==> config.mk <==
export PLATFORM = asap7
export DESIGN_NAME = mul_div_unit
export DESIGN_NICKNAME = d
export VERILOG_FILES = /design/src/rtl/mul_div_unit_pkg.sv /design/src/rtl/mul_div_unit.sv
export SDC_FILE = /design/constraint.sdc
export NUM_CORES = 2
export LEC_CHECK = 0
export ABC_AREA = 1
export ABC_CLOCK_PERIOD_IN_PS = 1916
export BUFFER_PORTS_ARGS = -buffer_cell BUFx2_ASAP7_75t_R
export CORE_MARGIN = 2
export CORE_UTILIZATION = 50
export CORNER = TC
export DETAILED_ROUTE_END_ITERATION = 12
export HOLD_SLACK_MARGIN = 12.0
export PLACE_DENSITY = 0.69
export SYNTH_ARGS = -nofsm -noshare
export SYNTH_HDL_FRONTEND = slang
export SYNTH_SLANG_ARGS = --single-unit
==> constraint.sdc <==
# times in ps, capacitances in fF
create_clock -name clk_in -period 1916 [get_ports clk_in]
set_input_delay 95.8 -clock clk_in [delete_from_list [all_inputs] [get_ports clk_in]]
set_output_delay 95.8 -clock clk_in [all_outputs]
set_load 2 [all_outputs]
==> src/rtl/mul_div_unit_pkg.sv <==
// mul_div_unit_pkg: shared definitions for the iterative RV64M multiply/divide
// unit. Holds the funct3 operation codes, the FSM state encoding, the
// iteration counts for 64-bit and word operations, and a small
// sign-extension helper.
package mul_div_unit_pkg;

  localparam int unsigned XLEN       = 64;
  localparam int unsigned MD_ITER_64 = 64;
  localparam int unsigned MD_ITER_32 = 32;
  localparam int unsigned CNT_W      = 6;

  typedef enum logic [2:0] {
    MD_OP_MUL    = 3'd0,
    MD_OP_MULH   = 3'd1,
    MD_OP_MULHSU = 3'd2,
    MD_OP_MULHU  = 3'd3,
    MD_OP_DIV    = 3'd4,
    MD_OP_DIVU   = 3'd5,
    MD_OP_REM    = 3'd6,
    MD_OP_REMU   = 3'd7
  } md_op_e;

  typedef enum logic [1:0] {
    MD_STATE_IDLE = 2'd0,
    MD_STATE_CALC = 2'd1,
    MD_STATE_FIN  = 2'd2
  } md_state_e;

  function automatic logic [63:0] sext32(input logic [31:0] v);
    return {{32{v[31]}}, v};
  endfunction

endpackage

==> src/rtl/mul_div_unit.sv <==
// mul_div_unit: iterative RV64M multiply/divide unit sitting beside the ALU.
// Radix-2 shift-add multiply and restoring divide share one 128-bit
// accumulator, one operand register and one iteration counter. Operands are
// captured (and converted to magnitudes) on the accepting edge; the result is
// registered and held until the next completion.
//
// Ports:
//   clk_in      rising-edge clock
//   rst_in      synchronous active-high reset
//   start_in    request an operation (honoured in IDLE or FIN only)
//   flush_in    abort the in-flight operation; beats start and completion
//   funct3_in   M-extension funct3 (MUL..REMU)
//   word_in     32-bit W variant
//   value1_in   rs1 operand (forwarded)
//   value2_in   rs2 operand (forwarded)
//   busy_out    high while iterating (CALC)
//   valid_out   one-cycle pulse in FIN, result_out valid
//   result_out  registered 64-bit result
module mul_div_unit
  import mul_div_unit_pkg::*;
(
  input  logic        clk_in,
  input  logic        rst_in,
  input  logic        start_in,
  input  logic        flush_in,
  input  logic [2:0]  funct3_in,
  input  logic        word_in,
  input  logic [63:0] value1_in,
  input  logic [63:0] value2_in,
  output logic        busy_out,
  output logic        valid_out,
  output logic [63:0] result_out
);

  md_state_e             state_q, state_d;
  logic [CNT_W-1:0]      cnt_q, cnt_d;
  md_op_e                op_q, op_d;
  logic                  word_q, word_d;
  logic                  neg_res_q, neg_res_d;
  logic                  neg_rem_q, neg_rem_d;
  logic [XLEN-1:0]       opnd_q, opnd_d;
  logic [2*XLEN-1:0]     acc_q, acc_d;
  logic [XLEN-1:0]       result_q, result_d;

  // ---------------------------------------------------------------------
  // Operand preparation (evaluated on the request inputs)
  // ---------------------------------------------------------------------
  logic        in_div, in_mulw, a_signed, b_signed;
  logic [63:0] a_ext, b_ext, a_mag, b_mag, dividend;
  logic        a_neg, b_neg;
  logic        div_zero, div_ovf, special;
  logic [63:0] special_res;
  logic        accept;

  always_comb begin
    in_div   = funct3_in[2];
    // W multiplies only need the low 32 product bits, so signedness is moot.
    in_mulw  = word_in & ~funct3_in[2];
    a_signed = 1'b0;
    b_signed = 1'b0;
    case (funct3_in)
      MD_OP_MULH:           begin a_signed = 1'b1; b_signed = 1'b1; end
      MD_OP_MULHSU:         a_signed = 1'b1;
      MD_OP_DIV, MD_OP_REM: begin a_signed = 1'b1; b_signed = 1'b1; end
      default:              ;
    endcase
    if (in_mulw) begin
      a_signed = 1'b0;
      b_signed = 1'b0;
    end

    if (word_in) begin
      a_ext = a_signed ? sext32(value1_in[31:0]) : {32'b0, value1_in[31:0]};
      b_ext = b_signed ? sext32(value2_in[31:0]) : {32'b0, value2_in[31:0]};
    end else begin
      a_ext = value1_in;
      b_ext = value2_in;
    end

    a_neg = a_signed & a_ext[63];
    b_neg = b_signed & b_ext[63];
    a_mag = a_neg ? (~a_ext + 64'd1) : a_ext;
    b_mag = b_neg ? (~b_ext + 64'd1) : b_ext;

    div_zero = in_div & (word_in ? (value2_in[31:0] == '0) : (value2_in == '0));
    div_ovf  = in_div & ~funct3_in[0] &
               (word_in ? ((value1_in[31:0] == 32'h8000_0000) && (value2_in[31:0] == '1))
                        : ((value1_in == 64'h8000_0000_0000_0000) && (value2_in == '1)));
    special  = div_zero | div_ovf;

    dividend = word_in ? sext32(value1_in[31:0]) : value1_in;
    if (funct3_in[1]) special_res = div_zero ? dividend : '0;
    else              special_res = div_zero ? '1 : dividend;
  end

  assign accept = start_in & ~flush_in &
                  ((state_q == MD_STATE_IDLE) || (state_q == MD_STATE_FIN));

  // ---------------------------------------------------------------------
  // One iteration step and result finalisation
  // ---------------------------------------------------------------------
  logic [64:0]  mul_sum, div_shift;
  logic [63:0]  div_diff;
  logic         div_ge;
  logic [127:0] step, mul_full;
  logic [63:0]  quo, rem, div_sel, fin_res;
  logic         last_iter;

  always_comb begin
    // Multiply: add multiplicand into the high half when the multiplier LSB
    // (in the low half) is set, then shift the whole accumulator right.
    mul_sum   = {1'b0, acc_q[127:64]} + {1'b0, (acc_q[0] ? opnd_q : '0)};
    // Divide: high half is the partial remainder, low half shifts the
    // dividend out at the top and the quotient bits in at the bottom.
    div_shift = {acc_q[127:64], acc_q[63]};
    div_ge    = div_shift >= {1'b0, opnd_q};
    // Only used when div_ge, where the difference is below the divisor.
    div_diff  = div_shift[63:0] - opnd_q;

    if (op_q[2]) step = div_ge ? {div_diff, acc_q[62:0], 1'b1}
                               : {div_shift[63:0], acc_q[62:0], 1'b0};
    else         step = {mul_sum, acc_q[63:1]};

    mul_full = neg_res_q ? (~step + 128'd1) : step;
    quo      = neg_res_q ? (~step[63:0] + 64'd1)   : step[63:0];
    rem      = neg_rem_q ? (~step[127:64] + 64'd1) : step[127:64];
    div_sel  = op_q[1] ? rem : quo;

    // A 32-iteration multiply leaves the product at acc[127:32].
    if (op_q[2])               fin_res = word_q ? sext32(div_sel[31:0]) : div_sel;
    else if (word_q)           fin_res = sext32(step[63:32]);
    else if (op_q == MD_OP_MUL) fin_res = mul_full[63:0];
    else                       fin_res = mul_full[127:64];

    last_iter = (cnt_q == (word_q ? CNT_W'(MD_ITER_32 - 1) : CNT_W'(MD_ITER_64 - 1)));
  end

  // ---------------------------------------------------------------------
  // FSM: state register / next state / outputs
  // ---------------------------------------------------------------------
  always_ff @(posedge clk_in) begin
    if (rst_in) state_q <= MD_STATE_IDLE;
    else        state_q <= state_d;
  end

  always_comb begin
    state_d = state_q;
    case (state_q)
      MD_STATE_IDLE, MD_STATE_FIN: begin
        if (start_in) state_d = special ? MD_STATE_FIN : MD_STATE_CALC;
        else          state_d = MD_STATE_IDLE;
      end
      MD_STATE_CALC: if (last_iter) state_d = MD_STATE_FIN;
      default:       state_d = MD_STATE_IDLE;
    endcase
    if (flush_in) state_d = MD_STATE_IDLE;
  end

  always_comb begin
    busy_out  = (state_q == MD_STATE_CALC);
    valid_out = (state_q == MD_STATE_FIN);
  end

  assign result_out = result_q;

  // ---------------------------------------------------------------------
  // Datapath registers
  // ---------------------------------------------------------------------
  always_comb begin
    cnt_d     = cnt_q;
    op_d      = op_q;
    word_d    = word_q;
    neg_res_d = neg_res_q;
    neg_rem_d = neg_rem_q;
    opnd_d    = opnd_q;
    acc_d     = acc_q;
    result_d  = result_q;
    if (accept) begin
      op_d      = md_op_e'(funct3_in);
      word_d    = word_in;
      neg_res_d = a_neg ^ b_neg;
      neg_rem_d = a_neg;
      cnt_d     = '0;
      if (in_div) begin
        opnd_d = b_mag;
        // Word divides run 32 steps, so the dividend starts at the top.
        acc_d  = {64'b0, (word_in ? {a_mag[31:0], 32'b0} : a_mag)};
      end else begin
        opnd_d = a_mag;
        acc_d  = {64'b0, b_mag};
      end
      if (special) result_d = special_res;
    end else if ((state_q == MD_STATE_CALC) && !flush_in) begin
      acc_d = step;
      cnt_d = cnt_q + 1'b1;
      if (last_iter) result_d = fin_res;
    end
  end

  always_ff @(posedge clk_in) begin
    if (rst_in) begin
      cnt_q     <= '0;
      op_q      <= MD_OP_MUL;
      word_q    <= 1'b0;
      neg_res_q <= 1'b0;
      neg_rem_q <= 1'b0;
      opnd_q    <= '0;
      acc_q     <= '0;
      result_q  <= '0;
    end else begin
      cnt_q     <= cnt_d;
      op_q      <= op_d;
      word_q    <= word_d;
      neg_res_q <= neg_res_d;
      neg_rem_q <= neg_rem_d;
      opnd_q    <= opnd_d;
      acc_q     <= acc_d;
      result_q  <= result_d;
    end
  end

endmodule
==> flow_summary.json <==
{
  "synthCells": 7262,
  "hp-class": "in2reg",
  "cts-resized-gates": 0,
  "die-area_um2": 1810,
  "end_kind": "flop",
  "h-tree-depth": 1,
  "drt_iter0_drc": 1365,
  "start_util_pct": 50.4,
  "slew_headroom_pct": -14.3,
  "synthArstFlopShare_pct": 0,
  "routedWlPerCell_um": 3.85,
  "grt-busiest-layer": "M2",
  "synth_nets": 7400,
  "ys_seq_area_share_pct": 10.6,
  "clk_pin_slew_ps": 19,
  "grt_pass1_vias": 55943,
  "grt_pass1_wl_um": 39000,
  "path_class": "reg2reg",
  "hold_violations": 0,
  "cpMostUsedCell": "NAND2x1",
  "clock_skew_ps": 13.7,
  "insertion_delay_ps": 101,
  "gp_congestion": 0.721,
  "drive_gt1_share_pct": 21.9,
  "drc": 0,
  "die_h_um": 42.6,
  "cp-startpoint": "acc_q[0]",
  "yosys.area.top_type": "AOI21x1",
  "period_share_pct": 52.2,
  "first_pass_iters": 6,
  "finalPower_uw": 805,
  "crit_fanout": 71,
  "max_stage_delay_ps": 109,
  "core_um2": 1480,
  "synth_commonest_cells": "INVx1 (959), NAND2x1 (907), NOR2x1 (898)",
  "grt_max_degree": 116,
  "finalSetupViolCount": 0,
  "placed_cells": 7495,
  "m3_usage_pct": 33.3,
  "rsz0062_at_grt": "false",
  "cts_buffers": 18,
  "fin_cells": 7528,
  "m4_usage_pct": 10.8,
  "max_freq_ghz": 1.00,
  "drv_slew": 80,
  "clock_sinks": 270,
  "synth.most_common_cell": "INVx1",
  "area_growth_pct": 1.01,
  "hold_buffers": 0,
  "ys_types": 46,
  "p_leak_nw": 711,
  "vdd.ir_drop.worst_mv": 0.728,
  "yosys_warnings": 1,
  "ys_ff_latch": 270,
  "nFillCells": 8123,
  "p_per_area_nw_per_um2": 1070,
  "num_rows": 142,
  "fin_nets": 7298,
  "postRouteAntennaNets": 0,
  "tightest_slew_ps": 366,
  "status": "finished with violations",
  "postCtsSetupBuffers": 0,
  "numPortBuffers": 201,
  "die_x_um": 42.6,
  "synth_top_area_share_pct": 10.9,
  "grt_usage_pct": 18.3,
  "synth_area_um2": 745,
  "setup-tns-final_ps": 0,
  "grt_util_m2_pct": 38.6,
  "dp.final_hpwl_um": 24100,
  "io_pins": 202,
  "vias_per_cell": 9.06,
  "n_antenna_cell": 0,
  "worstReg2RegStart": "acc_q[0]",
  "worstPathArrival_ps": 1087,
  "vias": 68224,
  "period_minus_slack_ps": 1000,
  "path_buf_inv": 4,
  "gr-total-overflow": 0,
  "wl_um": 29000,
  "hold_start": "flush_in",
  "cts-root-buf": "BUFx8",
  "drv_cap": 0,
  "ys_top_cells_by_area": "AOI21x1 (11%), NAND2x1 (11%), DFFHQNx1 (11%)",
  "synth.avg_cell_area_um2": 0.103,
  "crit_family": "simple AND/OR/NAND/NOR gates",
  "critPathSlowestCell": "DFFHQNx3",
  "violations": "slew limit",
  "critical_path_required_ps": 2002,
  "cts_buffer_depth": 3,
  "ys.flop_type": "DFFHQNx1",
  "cts_tree": "built",
  "critPathLaunchType": "flop"
}
## per-layer routing
layer	wire (um)	part of all wire, %
M2	8830	30
M4	5720	20
M3	12400	43
M7	3	0.010
M5	2020	7.0
M6	21	0.072
## tightest hold or removal path: cells and delay by family
kind	cells	cell delay [ps]
AND/OR/NAND/NOR	2	28
buffers and inverters	1	16
## power by group
group | switching, mW | leakage [nW] | internal (mW)
logic | 0.296 | 639 | 0.169
registers | 0.0125 | 60.3 | 0.180
clock network | 0.0768 | 11.1 | 0.0698
## layout by cell type, fill, tap and decap left out, drive strengths merged
master   count
OR5         10
FA           2
NOR2       933
AOI211       9
XNOR2      103
AO22        46
XOR2       306
AO21       641
NOR3        29
AO221       28
OA211       50
DFFHQN     270
AND5        22
AO32        43
OA22         3
AOI221      17
AND2       395
AND4        36
AO31         1
NAND2      962
OA21       297
MAJ          1
OR2         13
NAND3       76
AOI22       20
BUF        267
AND3       185
OR4         20
CKINVDC      3
OAI21      610
OAI22       12
INV        994
OR3         71
AOI21      697
## cell families after synthesis
kind of cell               after synthesis  share of synthesized area [%]
buffers and inverters                 1354                           9.93
AOI/OAI and AO/OA                     2474                           36.3
xor gates and xnor gates               409                           8.82
and+or+nand+nor                       2752                           34.3
adders and majority gates                3                         0.0724
DFF                                    270                           10.6
## through the flow
stage	cell area [um2]	util, %	setup slack, ps	hold WS, ps
6_report	752	51.0	916	28.4
5_1_grt	752	51.0	899	24.5
4_1_cts	752	50.9	964	20.9
3_5_place_dp	744	50.4	976	59.8
3_3_place_gp	744	50.4	984	59.5
2_1_floorplan	745	-	1236	56.5
## path summary, 6_finish.rpt
path / to / slack [ps] / cells after the start
setup / recovery: result_out[63] / 916 / 26
hold / removal: state_q[1] / 28 / 3
setup reg to reg: result_out[63] / 916 / 26
hold reg to reg: result_out[1] / 60 / 1
## state kept, by name, indices dropped and copies added, names as in the netlist
register / flops
op_q: 3
acc_q: 128
result_out: 64
opnd_q: 64
neg_rem_q: 1
state_q: 2
cnt_q: 6
neg_res_q: 1
word_q: 1
## final cells by class
class                      count  area (um2)  share of cell area (%)
multi-input combinational   5638         592                    78.7
sequential                   270        78.8                    10.5
inverter                     987        43.9                    5.83
timing repair buffer         245        19.3                    2.56
tap                          356        10.4                    1.38
clock buffer                  22        5.98                   0.795
clock inverter                10        1.84                   0.244
(Power assumes the default switching activity.)
